===== src/rtl/alu_seq.sv =====
// Sequential handshaked ALU: single-cycle ADD/SHR/SHL/XRD/SUB/AND/OR plus an
// iterative shift-add MUL, with registered result and Zero/Sign/Carry flags.
module alu_seq #(
    parameter int W      = 8,
    parameter int OPW    = 4,
    parameter int MUL_EN = 1
) (
    input  logic           Clk,
    input  logic           Reset,
    input  logic           in_valid,
    output logic           in_ready,
    input  logic [W-1:0]   A,
    input  logic [W-1:0]   B,
    input  logic [OPW-1:0] OP,
    output logic           out_valid,
    input  logic           out_ready,
    output logic [W-1:0]   out,
    output logic           Zero,
    output logic           Sign,
    output logic           Carry
);

    localparam int CW = $clog2(W);

    localparam logic [OPW-1:0] OP_ADD = OPW'(0);
    localparam logic [OPW-1:0] OP_SHR = OPW'(1);
    localparam logic [OPW-1:0] OP_SHL = OPW'(2);
    localparam logic [OPW-1:0] OP_XRD = OPW'(3);
    localparam logic [OPW-1:0] OP_SUB = OPW'(4);
    localparam logic [OPW-1:0] OP_AND = OPW'(5);
    localparam logic [OPW-1:0] OP_OR  = OPW'(6);
    localparam logic [OPW-1:0] OP_MUL = OPW'(7);

    localparam logic [W:0]    SHIFT_LIMIT = (W+1)'(W);
    localparam logic [CW-1:0] CNT_LAST    = CW'(W-1);

    typedef enum logic [1:0] {
        IDLE,
        MULB,
        DONE
    } state_t;

    typedef struct packed {
        logic [W-1:0] res;
        logic         carry;
    } alu_res_t;

    // Single-cycle datapath; MUL (when enabled) never reaches here, so opcode 7
    // falls into the default and yields 0 when MUL_EN is 0.
    function automatic alu_res_t alu_eval(input logic [W-1:0]   a,
                                          input logic [W-1:0]   b,
                                          input logic [OPW-1:0] op);
        alu_res_t   r;
        logic [W:0] sum;
        logic       big_shift;
        r         = '0;
        sum       = {1'b0, a} + {1'b0, b};
        big_shift = ({1'b0, b} >= SHIFT_LIMIT);
        case (op)
            OP_ADD: begin
                r.res   = sum[W-1:0];
                r.carry = sum[W];
            end
            OP_SHR:  r.res = big_shift ? '0 : (a >> b);
            OP_SHL:  r.res = big_shift ? '0 : (a << b);
            OP_XRD:  r.res = {{(W-1){1'b0}}, ^a};
            OP_SUB: begin
                r.res   = a - b;
                r.carry = (a < b);
            end
            OP_AND:  r.res = a & b;
            OP_OR:   r.res = a | b;
            default: r = '0;
        endcase
        return r;
    endfunction

    state_t        state_q, state_d;
    logic [W-1:0]  a_q, a_d;
    logic [W-1:0]  b_q, b_d;
    logic [W-1:0]  acc_q, acc_d;
    logic [CW-1:0] cnt_q, cnt_d;
    logic [W-1:0]  out_q, out_d;
    logic          zero_q, zero_d;
    logic          sign_q, sign_d;
    logic          carry_q, carry_d;
    logic          out_valid_q, out_valid_d;
    logic          in_ready_q, in_ready_d;

    alu_res_t      ev;
    logic          is_mul;
    logic [W-1:0]  mul_sum;
    logic          res_load;
    logic [W-1:0]  res_val;
    logic          res_carry;

    assign ev      = alu_eval(A, B, OP);
    assign is_mul  = (MUL_EN != 0) && (OP == OP_MUL);
    assign mul_sum = b_q[0] ? (acc_q + a_q) : acc_q;

    always_comb begin
        // NOTE: every signal gets a default first so no path leaves it unassigned
        // (an unassigned path in combinational logic infers a latch).
        state_d     = state_q;
        a_d         = a_q;
        b_d         = b_q;
        acc_d       = acc_q;
        cnt_d       = cnt_q;
        out_d       = out_q;
        zero_d      = zero_q;
        sign_d      = sign_q;
        carry_d     = carry_q;
        out_valid_d = out_valid_q;
        in_ready_d  = in_ready_q;
        res_load    = 1'b0;
        res_val     = '0;
        res_carry   = 1'b0;

        case (state_q)
            IDLE: begin
                if (in_valid) begin
                    in_ready_d = 1'b0;
                    if (is_mul) begin
                        a_d     = A;
                        b_d     = B;
                        acc_d   = '0;
                        cnt_d   = '0;
                        state_d = MULB;
                    end else begin
                        res_load  = 1'b1;
                        res_val   = ev.res;
                        res_carry = ev.carry;
                        state_d   = DONE;
                    end
                end
            end
            MULB: begin
                a_d   = a_q << 1;
                b_d   = b_q >> 1;
                acc_d = mul_sum;
                cnt_d = cnt_q + 1'b1;
                // The last partial product is folded straight into the result.
                if (cnt_q == CNT_LAST) begin
                    res_load = 1'b1;
                    res_val  = mul_sum;
                    state_d  = DONE;
                end
            end
            DONE: begin
                if (out_ready) begin
                    out_valid_d = 1'b0;
                    in_ready_d  = 1'b1;
                    state_d     = IDLE;
                end
            end
            default: state_d = IDLE;
        endcase

        if (res_load) begin
            out_d       = res_val;
            zero_d      = (res_val == '0);
            sign_d      = res_val[W-1];
            carry_d     = res_carry;
            out_valid_d = 1'b1;
        end
    end

    // NOTE: state registers use non-blocking assignments so every flop samples
    // the pre-edge values of the others, independent of statement order.
    always_ff @(posedge Clk or posedge Reset) begin
        if (Reset) begin
            state_q     <= IDLE;
            a_q         <= '0;
            b_q         <= '0;
            acc_q       <= '0;
            cnt_q       <= '0;
            out_q       <= '0;
            zero_q      <= 1'b0;
            sign_q      <= 1'b0;
            carry_q     <= 1'b0;
            out_valid_q <= 1'b0;
            in_ready_q  <= 1'b1;
        end else begin
            state_q     <= state_d;
            a_q         <= a_d;
            b_q         <= b_d;
            acc_q       <= acc_d;
            cnt_q       <= cnt_d;
            out_q       <= out_d;
            zero_q      <= zero_d;
            sign_q      <= sign_d;
            carry_q     <= carry_d;
            out_valid_q <= out_valid_d;
            in_ready_q  <= in_ready_d;
        end
    end

    assign in_ready  = in_ready_q;
    assign out_valid = out_valid_q;
    assign out       = out_q;
    assign Zero      = zero_q;
    assign Sign      = sign_q;
    assign Carry     = carry_q;

endmodule


===== config.mk =====
export PLATFORM = asap7
export DESIGN_NAME = alu_seq
export DESIGN_NICKNAME = d
export VERILOG_FILES = /design/src/rtl/alu_seq.sv
export SDC_FILE = /design/constraint.sdc
export NUM_CORES = 1
export LEC_CHECK = 0
export CELL_PAD_IN_SITES_DETAIL_PLACEMENT = 2
export CELL_PAD_IN_SITES_GLOBAL_PLACEMENT = 2
export CORE_AREA = 1.2 1.2 13.2 13.4
export CORNER = TC
export CTS_CLUSTER_SIZE = 12
export DETAILED_ROUTE_END_ITERATION = 8
export DIE_AREA = 0 0 14.4 14.6
export DONT_BUFFER_PORTS = 1
export PLACE_DENSITY_LB_ADDON = 0.12
export SLEW_MARGIN = 20
export SYNTH_ARGS = -nofsm -noshare
export SYNTH_HDL_FRONTEND = slang
export SYNTH_SLANG_ARGS = --single-unit

===== constraint.sdc =====
# times in ps, capacitances in fF
create_clock -name Clk -period 740 [get_ports Clk]
set_input_delay 37 -clock Clk [delete_from_list [all_inputs] [get_ports Clk]]
set_output_delay 37 -clock Clk [all_outputs]
set_load 5 [all_outputs]

Yosys cells after proc, flatten, opt, wreduce, memory -nomap -nowiden
Index checks and enable logic that the tools add are counted.

word-level totals
  output and inout bits = 13
  flip-flop bits (word level) = 42

operators by class
  eq/ne operators = 14
  $lt $le $gt $ge = 2
  bitwise gates (word level) = 2
  $add $sub $neg = 4
  shift-type cells = 2
  multiplexer cells = 39
  reductions and logical operators = 12

operators with widths
  operator              number
  $mux W8               12
  $pmux W8 S2           4
  $pmux W8 S7           1
  $eq A4 B3 Y1 const B  4
  $mux W1               11
  $add A8 B8 Y9         1
  $reduce_and A3 Y1     3
  $add A8 B8 Y8         1
  $and A8 B8 Y8         1
  $eq A4 B2 Y1 const B  2
  $ge A8 B4 Y1 const B  1
  $logic_not A8 Y1      1
  $lt A8 B8 Y1          1
  $mux W2               4
  $ne A2 B2 Y1 const B  4
  $or A8 B8 Y8          1
  $reduce_bool A2 Y1    4
  $reduce_xor A8 Y1     1
  $shl A8 B8 Y8         1
  $shr A8 B8 Y8         1
  $sub A8 B8 Y8         1
  $mux W3               2
  $pmux W1 S2           3
  $pmux W2 S3           1
  other kinds (9)       9

Logic depth before layout (Yosys ltp)
Gate-level depths: netlist of the first run.

  depth in word-level cells = 7
  gate-level depth with buffers = 14
  mapped depth without buffers = 14

Worst setup path before layout of the first run
No wires, ideal clock.

  path kind = register to register
  start = reg a_q[0]
  end = reg zero_q, in the netlist Zero
  arrival = 429.0 ps
  cell stages (with the launch flop) = 15
  required time = 717.6 ps
  buffers on the path = 0
  path slack = 288.6 ps
  cells stage by stage = DFFASRHQNx1 NOR2x1 FAx1 INVx1 FAx1 INVx1 FAx1 NOR2x1 AO21x1 NAND2x1 OA21x2 OA211x2 AO32x1 AND5x1 AO32x1

on the way
  cells in the longest elaborated chain, start to end = 5

RTL lines
  item                      RTL line  text
  start: declaration        79        logic [W-1:0] a_q, a_d;
  start signal: assignment  173       a_q <= '0;
  start signal: assignment  185       a_q <= a_d;
  $add A8 B8 Y8             99        assign mul_sum = b_q[0] ? (acc_q + a_q) : acc_q;
  $mux W8                   99
  $mux W8                   143       if (cnt_q == CNT_LAST) begin
  $pmux W8 S2               119       case (state_q)
  $logic_not A8 Y1          161       zero_d = (res_val == '0);
  end signal: assignment    190       zero_q <= zero_d;
  end: declaration          84        logic zero_q, zero_d;

Every way passes these cells.
A chain may end at the register's enable or synchronous reset.

Worst setup path in the final report of the first run
Same ends and word-level chain as after synthesis.

==> results of run 1 <==
[cells in the mapped netlist (2+ instances only)]
| library cell | count | area share, % |
|---|---|---|
| AND2x2_ASAP7_75t_R | 25 | 3.5 |
| AND3x1_ASAP7_75t_R | 28 | 3.9 |
| AND4x1_ASAP7_75t_R | 3 | 0.49 |
| AND5x1_ASAP7_75t_R | 2 | 0.37 |
| AO21x1_ASAP7_75t_R | 30 | 4.2 |
| AO221x1_ASAP7_75t_R | 11 | 2.6 |
| AO22x1_ASAP7_75t_R | 8 | 1.7 |
| AO31x2_ASAP7_75t_R | 4 | 1.5 |
| AO32x1_ASAP7_75t_R | 9 | 1.7 |
| AOI211x1_ASAP7_75t_R | 2 | 0.56 |
| AOI21x1_ASAP7_75t_R | 24 | 4.5 |
| AOI221x1_ASAP7_75t_R | 4 | 1.3 |
| AOI22x1_ASAP7_75t_R | 11 | 2.6 |
| BUFx2_ASAP7_75t_R | 28 | 3.3 |
| BUFx3_ASAP7_75t_R | 4 | 0.56 |
| BUFx6f_ASAP7_75t_R | 3 | 0.70 |
| DFFASRHQNx1_ASAP7_75t_R | 41 | 25 |
| FAx1_ASAP7_75t_R | 6 | 2.0 |
| INVx1_ASAP7_75t_R | 61 | 4.3 |
| MAJx2_ASAP7_75t_R | 16 | 3.4 |
| NAND2x1_ASAP7_75t_R | 28 | 3.9 |
| NOR2x1_ASAP7_75t_R | 8 | 1.1 |
| NOR3x1_ASAP7_75t_R | 2 | 0.52 |
| OA211x2_ASAP7_75t_R | 20 | 3.7 |
| OA21x2_ASAP7_75t_R | 17 | 2.8 |
| OA22x2_ASAP7_75t_R | 4 | 0.94 |
| OA33x2_ASAP7_75t_R | 3 | 0.70 |
| OAI21x1_ASAP7_75t_R | 9 | 1.7 |
| OAI22x1_ASAP7_75t_R | 5 | 1.2 |
| OR2x2_ASAP7_75t_R | 19 | 2.7 |
| OR3x1_ASAP7_75t_R | 25 | 3.5 |
| OR4x1_ASAP7_75t_R | 6 | 0.98 |
| OR5x1_ASAP7_75t_R | 2 | 0.37 |
| XNOR2x2_ASAP7_75t_R | 17 | 4.4 |
| XOR2x2_ASAP7_75t_R | 8 | 2.1 |
[power by group through the flow]
stage | logic (mW) | clock network, mW | registers (mW)
2_1_floorplan | 0.183 | 0 | 0.122
6_report | 0.185 | 0.0449 | 0.133
5_1_grt | 0.194 | 0.0472 | 0.136
4_1_cts | 0.186 | 0.0452 | 0.133
3_3_place_gp | 0.181 | 0 | 0.134
3_5_place_dp | 0.184 | 0 | 0.135
[per-layer routing]
metal | GRT usage, % | up-vias
M6 | 0 | 0
M1 | - | 1763
M4 | 3.31 | 12
M2 | 22.6 | 2918
M3 | 21.9 | 281
M5 | 1.36 | 0
M7 | 0 | -
[layout make-up]
type / count / area, um^2
fill: 940 / 76.7
multi-input combinational: 360 / 41.0
sequential: 41 / 15.5
inverter: 61 / 2.67
tap: 88 / 2.57
tie: 41 / 1.79
clock buffer: 6 / 0.714
timing repair buffer: 7 / 0.525
clock inverter: 2 / 0.204
[state kept, by name, indices dropped and copies added (netlist names)]
name	cells
out	8
Carry	1
a_q	8
acc_q	8
cnt_q	3
state_q	2
in_ready	1
out_valid	1
b_q	8
Zero	1
[worst max path at each step]
| stage | end | slack, ps | depth (start not counted) |
|---|---|---|---|
| 2_1_floorplan | Zero | 289 | 14 |
| 5_1_grt | Zero | 228 | 14 |
| 3_5_place_dp | Zero | 256 | 14 |
| 3_3_place_gp | Zero | 267 | 14 |
| 4_1_cts | Zero | 251 | 14 |
| 6_report | Zero | 252 | 14 |
[worst min-delay path, delay by kind of cell]
family | cells | cell delay, ps
AND/OR/NAND/NOR | 1 | 11
AO/OA/AOI/OAI | 2 | 32
[cells by family after synthesis]
group                    Yosys count  share of synthesized area, %
AND/OR/NAND/NOR                  150                          21.9
other                              1                        0.0703
XOR/XNOR                          25                          6.44
AO/OA/AOI/OAI                    163                          32.3
buffers and inverters             97                          9.02
adder cells (fa/ha/maj)           22                          5.34
flip-flops                        41                          25.0
[through the flow]
stage          instances  hold slack (ps)  total power [mW]
2_1_floorplan        539             46.6             0.305
6_report             606             3.14             0.363
3_5_place_dp         592             50.9             0.319
3_3_place_gp         592             48.5             0.314
4_1_cts              606             2.31             0.364
5_1_grt              606             1.76             0.377
[timing repair]
item                       4_1_cts  5_1_grt
hold buffers                     6        0
setup endpoints to repair        0        0
gates resized for setup          0        0
hold endpoints to repair         8        0
==> report_table.html, run 1 <==
<table>
<tr><th>Metric</th><th>Value</th></tr>
<tr><th colspan="2">STA</th></tr>
<tr><td>Unrepaired setup endpoints after global routing</td><td>false</td></tr>
<tr><td>Worst rel slew slack</td><td>35.1%</td></tr>
<tr><td>Slew at the pin with the worst max-slew slack</td><td>208 ps</td></tr>
<tr><td>Final Hold Violating Endpoints</td><td>0</td></tr>
<tr><td>Clock skew after layout</td><td>4.57 ps</td></tr>
<tr><td>F_max</td><td>2050 MHz</td></tr>
<tr><td>Share of the cycle needed by the critical path after routing</td><td>66.0%</td></tr>
<tr><td>Least setup slack across all paths after layout</td><td>252 ps</td></tr>
<tr><td>Total Neg Setup Slack</td><td>0 ps</td></tr>
<tr><td>Total setup violations reported at the end of the flow</td><td>0</td></tr>
<tr><td>Final number of max-transition violations</td><td>0</td></tr>
<tr><td>Final period demand of the worst path</td><td>488 ps</td></tr>
<tr><th colspan="2">Critical path</th></tr>
<tr><td>Category of the worst setup path capture point</td><td>register</td></tr>
<tr><td>Worst setup path startpoint</td><td>a_q[0]</td></tr>
<tr><td>Worst path top cell family by delay</td><td>compound AO/OA/AOI/OAI gates</td></tr>
<tr><td>Maximum fanout count along the critical path</td><td>4</td></tr>
<tr><td>Most common cell on crit path</td><td>FAx1_ASAP7_75t_R</td></tr>
<tr><td>Buffer and inverter count on the worst path</td><td>2</td></tr>
<tr><td>Data arrival time of the critical path</td><td>530 ps</td></tr>
<tr><td>Critical Path, Cell by Cell</td><td>NOR2x1 &gt; FAx1 &gt; INVx1 &gt; FAx1 &gt; INVx1 &gt; FAx1 &gt; NOR2x1 &gt; AO21x1 &gt; NAND2x1 &gt; OA21x2 &gt; OA211x2 &gt; AO32x1 &gt; AND5x1 &gt; AO32x1</td></tr>
<tr><td>Worst Reg2Reg Path Length in Cells</td><td>14</td></tr>
<tr><td>Endpoint of the worst register-to-register path</td><td>Zero</td></tr>
<tr><td>Critical path required time</td><td>781 ps</td></tr>
<tr><td>Register-to-Register Setup Slack</td><td>252 ps</td></tr>
<tr><td>Cell with the biggest individual delay on the critical path</td><td>DFFASRHQNx1_ASAP7_75t_R</td></tr>
<tr><td>Critical Path Max Stage Delay</td><td>73 ps</td></tr>
<tr><td>Kind of launch point of the worst setup path</td><td>register</td></tr>
<tr><td>Critical Setup Path Class</td><td>register to register</td></tr>
<tr><td>RR Startpoint</td><td>a_q[0]</td></tr>
<tr><th colspan="2">Place</th></tr>
<tr><td>Post-detailed-placement cell area</td><td>63.7 um^2</td></tr>
<tr><td>DP Wirelength</td><td>1350 um</td></tr>
<tr><td>Input/output buffers</td><td>0</td></tr>
<tr><td>Pre-CTS WS</td><td>256 ps</td></tr>
<tr><td>Routability Congestion</td><td>0.582</td></tr>
<tr><th colspan="2">Logic synthesis</th></tr>
<tr><td>Cell count after synthesis</td><td>499</td></tr>
<tr><td>Distinct cell type count after synthesis</td><td>41</td></tr>
<tr><td>Synth warn</td><td>1</td></tr>
<tr><td>Netlist Area Pre-Place</td><td>62.2 um^2</td></tr>
<tr><td>Portion of the post-synthesis area used by sequential elements</td><td>25.0%</td></tr>
<tr><td>Share of synthesized registers carrying an async set or reset</td><td>100%</td></tr>
<tr><td>Average cell area after synthesis</td><td>0.125 um^2</td></tr>
<tr><td>Synthesis-stage register bit count</td><td>41</td></tr>
<tr><td>Most used flip-flop cell after synthesis</td><td>DFFASRHQNx1_ASAP7_75t_R</td></tr>
<tr><th colspan="2">CTS</th></tr>
<tr><td>Buffers inserted during post-CTS setup optimization</td><td>0</td></tr>
<tr><td>Clock tree from TritonCTS</td><td>done</td></tr>
<tr><td>Bufs on Longest Clock Path</td><td>2</td></tr>
<tr><td>Clk sinks</td><td>41</td></tr>
<tr><td>CTS Buf Count</td><td>5</td></tr>
<tr><td>Master cell of the clock root buffer</td><td>BUFx4_ASAP7_75t_R</td></tr>
<tr><td>H-Tree Depth</td><td>2</td></tr>
<tr><td>Clk Latency, worst-skew pair</td><td>60 ps</td></tr>
<tr><td>Reg clk slew, reported paths</td><td>28 ps</td></tr>
<tr><th colspan="2">Pwr</th></tr>
<tr><td>Leakage power</td><td>44.6 nW</td></tr>
<tr><td>Part of the total power dissipated in the clock network</td><td>12.4%</td></tr>
<tr><td>Net switching share of the total power</td><td>42.7%</td></tr>
<tr><td>Internal power component</td><td>0.208 mW</td></tr>
<tr><td>Areal power density over the cells</td><td>5590 nW/um^2</td></tr>
<tr><td>VDD IR-drop max</td><td>1.39 mV</td></tr>
<tr><td>Net switching component of the power</td><td>0.155 mW</td></tr>
<tr><td>Combinational group share of total power</td><td>51.1%</td></tr>
<tr><td>Sequential power share</td><td>36.6%</td></tr>
<tr><th colspan="2">Detailed routing</th></tr>
<tr><td>DRC viols</td><td>0</td></tr>
<tr><td>Routed wire length on M4</td><td>178 um</td></tr>
<tr><td>M3 layer wire length in the routed design</td><td>897 um</td></tr>
<tr><td>Wirelength, routed</td><td>1770 um</td></tr>
<tr><td>Highest signal layer in the routed design</td><td>M5</td></tr>
<tr><td>TritonRoute pass-1 iters</td><td>4</td></tr>
<tr><td>Via count of the routed design</td><td>4,974</td></tr>
<tr><td>Per-cell via count in the routed design</td><td>8.21</td></tr>
<tr><td>Average routed wire per standard cell</td><td>2.92 um</td></tr>
<tr><td>Number of DRC markers in iteration 0</td><td>133</td></tr>
<tr><td>Post-route M2 wirelength</td><td>676 um</td></tr>
<tr><td>Number of nets with antenna violations after detailed routing</td><td>0</td></tr>
<tr><th colspan="2">Final layout</th></tr>
<tr><td>Area growth from synthesis to layout</td><td>4.52%</td></tr>
<tr><td>Number of antenna diodes</td><td>0</td></tr>
<tr><td>Total non-filler cell area in the finished layout</td><td>65.0 um^2</td></tr>
<tr><td>Number of nets in the finished design</td><td>547</td></tr>
<tr><td>Most common cell after layout, fill and taps aside</td><td>INVx1_ASAP7_75t_R</td></tr>
<tr><td>Ratio of cells with drive above 1 in the final layout</td><td>29.3%</td></tr>
<tr><td>Most frequent cells in the layout</td><td>INVx1_ASAP7_75t_R (61), DFFASRHQNx1_ASAP7_75t_R (41), TIEHIx1_ASAP7_75t_R (41), AO21x1_ASAP7_75t_R (30)</td></tr>
<tr><td>Post-Route Utilization</td><td>45.9%</td></tr>
<tr><th colspan="2">GRT</th></tr>
<tr><td>Global route overflow</td><td>0</td></tr>
<tr><td>Global router's overall resource usage</td><td>10.2%</td></tr>
<tr><td>Number of global-route vias before repair</td><td>4,731</td></tr>
<tr><td>Largest net degree at the start of global routing</td><td>42</td></tr>
<tr><td>First-pass GRT wire length</td><td>2680 um</td></tr>
<tr><th colspan="2">Worst hold path</th></tr>
<tr><td>Worst hold path endpoint</td><td>b_q[6]</td></tr>
<tr><td>Hold Path Depth</td><td>3</td></tr>
<tr><td>Path category of the worst min-delay check</td><td>input pin to register</td></tr>
<tr><td>Worst hold path startpoint</td><td>B[6]</td></tr>
<tr><th colspan="2">Floorplan</th></tr>
<tr><td>Total die area</td><td>210 um^2</td></tr>
<tr><td>IO Pins</td><td>37</td></tr>
<tr><td>Chip Width</td><td>14.4 um</td></tr>
<tr><td>Core region area</td><td>142 um^2</td></tr>
<tr><td>Effective utilization at floorplan</td><td>43.9%</td></tr>
<tr><td>Vertical die dimension</td><td>14.6 um</td></tr>
<tr><td>Total number of placement rows</td><td>44</td></tr>
<tr><th colspan="2">Status</th></tr>
<tr><td>Outcome</td><td>completed</td></tr>
<tr><th colspan="2">Job</th></tr>
<tr><td>Number of maximum-capacitance violations</td><td>0</td></tr>
</table>
(Power assumes the default switching activity.)
==> run 2: changes to the inputs <==
--- a/config.mk
+++ b/config.mk
@@ -7,11 +7,11 @@
 export LEC_CHECK = 0
 export CELL_PAD_IN_SITES_DETAIL_PLACEMENT = 2
 export CELL_PAD_IN_SITES_GLOBAL_PLACEMENT = 2
-export CORE_AREA = 1.2 1.2 13.2 13.4
+export CORE_AREA = 1.2 1.2 13.5 13.7
 export CORNER = TC
 export CTS_CLUSTER_SIZE = 12
 export DETAILED_ROUTE_END_ITERATION = 8
-export DIE_AREA = 0 0 14.4 14.6
+export DIE_AREA = 0 0 14.7 14.9
 export DONT_BUFFER_PORTS = 1
 export PLACE_DENSITY_LB_ADDON = 0.12
 export SLEW_MARGIN = 20
==> constraint.sdc (replaced) <==
# times in ps, capacitances in fF
create_clock -name Clk -period 480 [get_ports Clk]
set_input_delay 24 -clock Clk [delete_from_list [all_inputs] [get_ports Clk]]
set_output_delay 24 -clock Clk [all_outputs]
set_load 5 [all_outputs]
==> report_table.html, run 2 (same netlist as run 1, synthesis figures left out) <==
<table>
<tr><th>Metric</th><th>Value</th></tr>
<tr><th colspan="2">Pwr</th></tr>
<tr><td>Total Power</td><td>0.573 mW</td></tr>
<tr><td>VDD IR-drop max</td><td>2.88 mV</td></tr>
<tr><td>Leakage power</td><td>46.6 nW</td></tr>
<tr><td>Areal power density over the cells</td><td>8610 nW/um^2</td></tr>
<tr><th colspan="2">Final layout</th></tr>
<tr><td>Ratio of cells with drive above 1 in the final layout</td><td>32.0%</td></tr>
<tr><td>Number of nets in the finished design</td><td>567</td></tr>
<tr><td>Most frequent cells in the layout</td><td>INVx1_ASAP7_75t_R (61), DFFASRHQNx1_ASAP7_75t_R (41), TIEHIx1_ASAP7_75t_R (41), AO21x1_ASAP7_75t_R (30)</td></tr>
<tr><td>FILL cells</td><td>965</td></tr>
<tr><td>Number of antenna diodes</td><td>0</td></tr>
<tr><td>Area growth from synthesis to layout</td><td>6.94%</td></tr>
<tr><td>Most common cell after layout, fill and taps aside</td><td>INVx1_ASAP7_75t_R</td></tr>
<tr><td>Post-Route Utilization</td><td>44.7%</td></tr>
<tr><th colspan="2">Detailed routing</th></tr>
<tr><td>Average routed wire per standard cell</td><td>2.89 um</td></tr>
<tr><td>M3 layer wire length in the routed design</td><td>912 um</td></tr>
<tr><td>Number of DRC markers in iteration 0</td><td>151</td></tr>
<tr><td>Number of nets with antenna violations after detailed routing</td><td>0</td></tr>
<tr><td>Post-route M2 wirelength</td><td>710 um</td></tr>
<tr><td>Via count of the routed design</td><td>5,041</td></tr>
<tr><td>Routed wire length on M4</td><td>167 um</td></tr>
<tr><td>DRC viols</td><td>0</td></tr>
<tr><td>Per-cell via count in the routed design</td><td>8.03</td></tr>
<tr><td>Wirelength, routed</td><td>1810 um</td></tr>
<tr><td>TritonRoute pass-1 iters</td><td>4</td></tr>
<tr><th colspan="2">GRT</th></tr>
<tr><td>Number of global-route vias before repair</td><td>4,656</td></tr>
<tr><td>Largest net degree at the start of global routing</td><td>23</td></tr>
<tr><td>First-pass GRT wire length</td><td>2680 um</td></tr>
<tr><td>Global router's overall resource usage</td><td>9.87%</td></tr>
<tr><td>Global route overflow</td><td>0</td></tr>
<tr><th colspan="2">CTS</th></tr>
<tr><td>H-Tree Depth</td><td>2</td></tr>
<tr><td>Clk Latency, worst-skew pair</td><td>60 ps</td></tr>
<tr><td>Clock tree from TritonCTS</td><td>done</td></tr>
<tr><td>CTS Buf Count</td><td>5</td></tr>
<tr><td>Total of cells resized after clock tree synthesis</td><td>0</td></tr>
<tr><td>Clk sinks</td><td>41</td></tr>
<tr><td>Bufs on Longest Clock Path</td><td>2</td></tr>
<tr><td>Reg clk slew, reported paths</td><td>27 ps</td></tr>
<tr><td>Master cell of the clock root buffer</td><td>BUFx4_ASAP7_75t_R</td></tr>
<tr><th colspan="2">Critical path</th></tr>
<tr><td>Kind of launch point of the worst setup path</td><td>register</td></tr>
<tr><td>Critical Setup Path Class</td><td>register to register</td></tr>
<tr><td>Critical path required time</td><td>520 ps</td></tr>
<tr><td>Data arrival time of the critical path</td><td>509 ps</td></tr>
<tr><td>Category of the worst setup path capture point</td><td>register</td></tr>
<tr><td>Maximum fanout count along the critical path</td><td>2</td></tr>
<tr><th colspan="2">Floorplan</th></tr>
<tr><td>Effective utilization at floorplan</td><td>41.8%</td></tr>
<tr><td>Vertical die dimension</td><td>14.9 um</td></tr>
<tr><td>Chip Width</td><td>14.7 um</td></tr>
<tr><td>IO Pins</td><td>37</td></tr>
<tr><td>Total die area</td><td>219 um^2</td></tr>
<tr><td>Core region area</td><td>149 um^2</td></tr>
<tr><td>Total number of placement rows</td><td>45</td></tr>
<tr><th colspan="2">STA</th></tr>
<tr><td>Final Hold Violating Endpoints</td><td>0</td></tr>
<tr><td>Unrepaired setup endpoints after global routing</td><td>true</td></tr>
<tr><td>Clock skew after layout</td><td>5.27 ps</td></tr>
<tr><td>Total setup violations reported at the end of the flow</td><td>0</td></tr>
<tr><td>Share of the cycle needed by the critical path after routing</td><td>97.5%</td></tr>
<tr><td>Final period demand of the worst path</td><td>468 ps</td></tr>
<tr><td>Final number of max-transition violations</td><td>0</td></tr>
<tr><td>Slew at the pin with the worst max-slew slack</td><td>207 ps</td></tr>
<tr><td>F_max</td><td>2140 MHz</td></tr>
<tr><td>Worst rel slew slack</td><td>35.3%</td></tr>
<tr><th colspan="2">Place</th></tr>
<tr><td>DP Wirelength</td><td>1370 um</td></tr>
<tr><td>Routability Congestion</td><td>0.590</td></tr>
<tr><td>Input/output buffers</td><td>0</td></tr>
<tr><th colspan="2">Job</th></tr>
<tr><td>Number of maximum-capacitance violations</td><td>0</td></tr>
<tr><th colspan="2">Status</th></tr>
<tr><td>Outcome</td><td>completed</td></tr>
<tr><th colspan="2">Worst hold path</th></tr>
<tr><td>Path category of the worst min-delay check</td><td>input pin to register</td></tr>
</table>
==> run 2: changes by cell type in the layout (fill, tap and decap cells not counted), sizes merged <==
cell,previous run,this run
BUF,13,33
==> run 2: where the power goes <==
part	leakage (nW)	total, mW	switching [mW]	internal, mW
registers	7.02	0.202	0.0493	0.152
logic	38.7	0.311	0.155	0.156
clock network	0.870	0.0598	0.0367	0.0231
total	46.6	0.573	0.241	0.332
==> run 2: path summary, 6_finish.rpt <==
| check | startpoint | to | slack [ps] | depth (start not counted) |
|---|---|---|---|---|
| setup / recovery | a_q[0] | Zero | 12 | 14 |
| hold / removal | A[1] | a_q[1] | 2 | 3 |
| setup reg to reg | a_q[0] | Zero | 12 | 14 |
| hold reg to reg | b_q[4] | b_q[4] | 56 | 1 |
| max in group asynchronous | Reset | acc_q[0] | 362 | 3 |
| min in group asynchronous | Reset | acc_q[5] | 7 | 2 |
==> run 2: cell type report <==
cell class	count	area, um^2	share of cell area [%]
multi-input combinational	360	41.0	61.6
inverter	61	2.67	4.01
clock inverter	2	0.175	0.263
timing repair buffer	27	2.13	3.20
tap	90	2.62	3.94
sequential	41	15.5	23.4
tie	41	1.79	2.70
clock buffer	6	0.583	0.877
==> run 2: repair_timing <==
item                       4_1_cts  5_1_grt
hold buffers                    16        0
setup buffers                    0        5
hold endpoints to repair        31        0
setup endpoints to repair        0        1
==> run 2: routing by layer <==
metal	up-vias	GRT usage (%)	part of all wire, %
M6	0	0	0
M4	19	2.58	9.2
M2	2957	23.3	39
M3	262	20.4	50
M7	-	0	0
M1	1803	-	-
M5	0	1.34	1.2
==> run 2: worst max-delay path, cell delays in order (launching register included) <==
cell and delay (ps):
DFFASRHQNx1_ASAP7_75t_R 65, NOR2x1_ASAP7_75t_R 21, FAx1_ASAP7_75t_R 25, INVx1_ASAP7_75t_R 19
FAx1_ASAP7_75t_R 32, INVx1_ASAP7_75t_R 21, FAx1_ASAP7_75t_R 62, NOR2x1_ASAP7_75t_R 19
AO21x1_ASAP7_75t_R 29, NAND2x1_ASAP7_75t_R 14, OA21x2_ASAP7_75t_R 25, OA211x2_ASAP7_75t_R 25
AO32x1_ASAP7_75t_R 28, AND5x1_ASAP7_75t_R 38, AO32x1_ASAP7_75t_R 25
==> run 2: metrics by stage <==
step                TNS [ps]  worst slack (ps)  instance area, um^2  cells  hold WS, ps
floorplan                  0              28.6                 64.0    539         33.6
global placement           0              19.5                 64.2    599         35.2
detailed placement         0              9.28                 64.2    599         38.0
CTS                        0              5.47                 66.1    623        0.799
global route           -8.07             -8.07                 66.5    628        0.816
finish                     0              11.8                 66.5    628         2.24
==> run 3: changes to the inputs <==
--- a/config.mk
+++ b/config.mk
@@ -5,13 +5,11 @@
 export SDC_FILE = /design/constraint.sdc
 export NUM_CORES = 1
 export LEC_CHECK = 0
-export CELL_PAD_IN_SITES_DETAIL_PLACEMENT = 2
-export CELL_PAD_IN_SITES_GLOBAL_PLACEMENT = 2
-export CORE_AREA = 1.2 1.2 13.5 13.7
+export CORE_AREA = 1.2 1.2 13.2 13.4
 export CORNER = TC
 export CTS_CLUSTER_SIZE = 12
 export DETAILED_ROUTE_END_ITERATION = 8
-export DIE_AREA = 0 0 14.7 14.9
+export DIE_AREA = 0 0 14.4 14.6
 export DONT_BUFFER_PORTS = 1
 export PLACE_DENSITY_LB_ADDON = 0.12
 export SLEW_MARGIN = 20
==> report_table.html, run 3 (same netlist as run 1, synthesis figures left out) <==
<table>
<tr><th>Metric</th><th>Value</th></tr>
<tr><th colspan="2">Status</th></tr>
<tr><td>Outcome</td><td>finished with violations</td></tr>
<tr><td>Violated checks</td><td>hold timing</td></tr>
<tr><th colspan="2">CTS</th></tr>
<tr><td>Clk Latency, worst-skew pair</td><td>60 ps</td></tr>
<tr><td>Clock tree from TritonCTS</td><td>done</td></tr>
<tr><td>Clk sinks</td><td>41</td></tr>
<tr><td>Bufs on Longest Clock Path</td><td>2</td></tr>
<tr><td>Reg clk slew, reported paths</td><td>25 ps</td></tr>
<tr><td>Master cell of the clock root buffer</td><td>BUFx4_ASAP7_75t_R</td></tr>
<tr><td>CTS Buf Count</td><td>5</td></tr>
<tr><td>H-Tree Depth</td><td>2</td></tr>
<tr><th colspan="2">Final layout</th></tr>
<tr><td>Number of antenna diodes</td><td>0</td></tr>
<tr><td>Area growth from synthesis to layout</td><td>6.47%</td></tr>
<tr><td>Ratio of cells with drive above 1 in the final layout</td><td>31.6%</td></tr>
<tr><td>Number of nets in the finished design</td><td>564</td></tr>
<tr><td>Total non-filler cell area in the finished layout</td><td>66.2 um^2</td></tr>
<tr><td>FF/Latch Area</td><td>15.5 um^2</td></tr>
<tr><td>FILL cells</td><td>758</td></tr>
<tr><td>Most frequent cells in the layout</td><td>INVx1_ASAP7_75t_R (60), DFFASRHQNx1_ASAP7_75t_R (41), TIEHIx1_ASAP7_75t_R (41), AO21x1_ASAP7_75t_R (30)</td></tr>
<tr><td>Total area of multi-input combinational cells</td><td>41.0 um^2</td></tr>
<tr><td>Most common cell after layout, fill and taps aside</td><td>INVx1_ASAP7_75t_R</td></tr>
<tr><th colspan="2">Floorplan</th></tr>
<tr><td>Vertical die dimension</td><td>14.6 um</td></tr>
<tr><td>Effective utilization at floorplan</td><td>43.9%</td></tr>
<tr><td>IO Pins</td><td>37</td></tr>
<tr><td>Total die area</td><td>210 um^2</td></tr>
<tr><td>Core region area</td><td>142 um^2</td></tr>
<tr><td>Chip Width</td><td>14.4 um</td></tr>
<tr><td>Total number of placement rows</td><td>44</td></tr>
<tr><th colspan="2">GRT</th></tr>
<tr><td>First-pass GRT wire length</td><td>2400 um</td></tr>
<tr><td>Number of global-route vias before repair</td><td>4,410</td></tr>
<tr><td>Global router's overall resource usage</td><td>9.05%</td></tr>
<tr><td>Global route overflow</td><td>0</td></tr>
<tr><td>Largest net degree at the start of global routing</td><td>42</td></tr>
<tr><th colspan="2">Pwr</th></tr>
<tr><td>Areal power density over the cells</td><td>8450 nW/um^2</td></tr>
<tr><td>Leakage power</td><td>46.2 nW</td></tr>
<tr><td>VDD IR-drop max</td><td>2.85 mV</td></tr>
<tr><td>Total Power</td><td>0.560 mW</td></tr>
<tr><th colspan="2">Place</th></tr>
<tr><td>Post-detailed-placement cell area</td><td>64.1 um^2</td></tr>
<tr><td>DP Wirelength</td><td>1180 um</td></tr>
<tr><td>Routability Congestion</td><td>0.627</td></tr>
<tr><td>Input/output buffers</td><td>0</td></tr>
<tr><th colspan="2">STA</th></tr>
<tr><td>Clock skew after layout</td><td>4.39 ps</td></tr>
<tr><td>Final period demand of the worst path</td><td>467 ps</td></tr>
<tr><td>Final number of max-transition violations</td><td>0</td></tr>
<tr><td>Slew at the pin with the worst max-slew slack</td><td>202 ps</td></tr>
<tr><td>Final Hold Violating Endpoints</td><td>4</td></tr>
<tr><td>F_max</td><td>2140 MHz</td></tr>
<tr><td>Unrepaired setup endpoints after global routing</td><td>true</td></tr>
<tr><td>Worst rel slew slack</td><td>36.9%</td></tr>
<tr><td>Share of the cycle needed by the critical path after routing</td><td>97.3%</td></tr>
<tr><td>Worst slack on hold paths</td><td>-1.67 ps</td></tr>
<tr><td>Total setup violations reported at the end of the flow</td><td>0</td></tr>
<tr><th colspan="2">Critical path</th></tr>
<tr><td>Maximum fanout count along the critical path</td><td>3</td></tr>
<tr><td>Category of the worst setup path capture point</td><td>register</td></tr>
<tr><td>Critical path required time</td><td>521 ps</td></tr>
<tr><td>Critical Setup Path Class</td><td>register to register</td></tr>
<tr><td>Data arrival time of the critical path</td><td>508 ps</td></tr>
<tr><td>Kind of launch point of the worst setup path</td><td>register</td></tr>
<tr><td>Worst Reg2Reg Path Length in Cells</td><td>14</td></tr>
<tr><th colspan="2">Job</th></tr>
<tr><td>Number of maximum-capacitance violations</td><td>0</td></tr>
<tr><th colspan="2">Detailed routing</th></tr>
<tr><td>TritonRoute pass-1 iters</td><td>4</td></tr>
<tr><td>Wirelength, routed</td><td>1580 um</td></tr>
<tr><td>Number of nets with antenna violations after detailed routing</td><td>0</td></tr>
<tr><td>Average routed wire per standard cell</td><td>2.54 um</td></tr>
<tr><td>Number of DRC markers in iteration 0</td><td>133</td></tr>
<tr><td>Per-cell via count in the routed design</td><td>8.05</td></tr>
<tr><td>Via count of the routed design</td><td>5,007</td></tr>
<tr><td>DRC viols</td><td>0</td></tr>
<tr><th colspan="2">Worst hold path</th></tr>
<tr><td>Path category of the worst min-delay check</td><td>input pin to asynchronous set/reset pin</td></tr>
</table>
[run 3: cell types whose count changed in the layout (fill, tap and decap cells not counted)]
cell	change
BUFx3_ASAP7_75t_R	-3
BUFx2_ASAP7_75t_R	-1
BUFx8_ASAP7_75t_R	+1
INVx1_ASAP7_75t_R	-1
INVx2_ASAP7_75t_R	+1
INVx3_ASAP7_75t_R	-1
INVx4_ASAP7_75t_R	+1
INVx5_ASAP7_75t_R	-1
[run 3: critical path: stages (launching register included)]
cell,delay (ps)
DFFASRHQNx1_ASAP7_75t_R,69
NOR2x1_ASAP7_75t_R,21
FAx1_ASAP7_75t_R,25
INVx1_ASAP7_75t_R,19
FAx1_ASAP7_75t_R,33
INVx1_ASAP7_75t_R,22
FAx1_ASAP7_75t_R,59
NOR2x1_ASAP7_75t_R,17
AO21x1_ASAP7_75t_R,28
NAND2x1_ASAP7_75t_R,15
OA21x2_ASAP7_75t_R,26
OA211x2_ASAP7_75t_R,25
AO32x1_ASAP7_75t_R,28
AND5x1_ASAP7_75t_R,38
AO32x1_ASAP7_75t_R,25
[run 3: layout make-up]
class | instances | area share, %
sequential | 41 | 23.5
multi-input combinational | 360 | 61.9
clock inverter | 1 | 0.132
timing repair buffer | 24 | 2.82
inverter | 61 | 4.05
clock buffer | 6 | 1.03
tap | 88 | 3.87
tie | 41 | 2.71
[run 3: repair_timing]
action,in CTS,in global routing
hold endpoints to repair,51,1
hold buffers,15,1
resized for setup,0,1
setup endpoints to repair,0,1
setup buffers,0,2
[run 3: layer usage]
| layer | vias to the layer above | routed length, um | track usage [%] |
|---|---|---|---|
| M2 | 2838 | 639 | 22.0 |
| M6 | 0 | 0 | 0 |
| M4 | 17 | 182 | 3.52 |
| M3 | 356 | 738 | 17.5 |
| M1 | 1796 | - | - |
| M5 | 0 | 16 | 0.887 |
| M7 | - | 0 | 0 |
[run 3: metrics by stage]
| step | std cells | util, % | setup TNS [ps] | hold slack, ps | setup WS (ps) |
|---|---|---|---|---|---|
| 2_1_floorplan | 539 | - | 0 | 33.6 | 28.6 |
| 3_3_place_gp | 597 | 45.2 | 0 | 34.9 | 19.9 |
| 3_5_place_dp | 597 | 45.2 | 0 | 35.2 | 14.3 |
| 4_1_cts | 619 | 46.5 | 0 | 0.801 | 11.4 |
| 5_1_grt | 622 | 46.7 | -1.28 | 0.489 | -1.28 |
| 6_report | 622 | 46.7 | 0 | -1.67 | 13.1 |
[run 3: power breakdown]
group	leakage (nW)	internal [mW]	total, mW	switching (mW)
Clock	0.938	0.0268	0.0605	0.0337
Sequential	7.02	0.152	0.200	0.0474
Combinational	38.2	0.153	0.300	0.147
[run 3: path summary, 6_finish.rpt]
check / end / startpoint / slack (ps)
min in group Clk: out[0] / OP[3] / 2
max: Zero / acc_q[0] / 13
max reg2reg: Zero / acc_q[0] / 13
max in group asynchronous: in_ready / Reset / 415
min reg2reg: out[5] / out[5] / 57
min: out[1] / Reset / -2
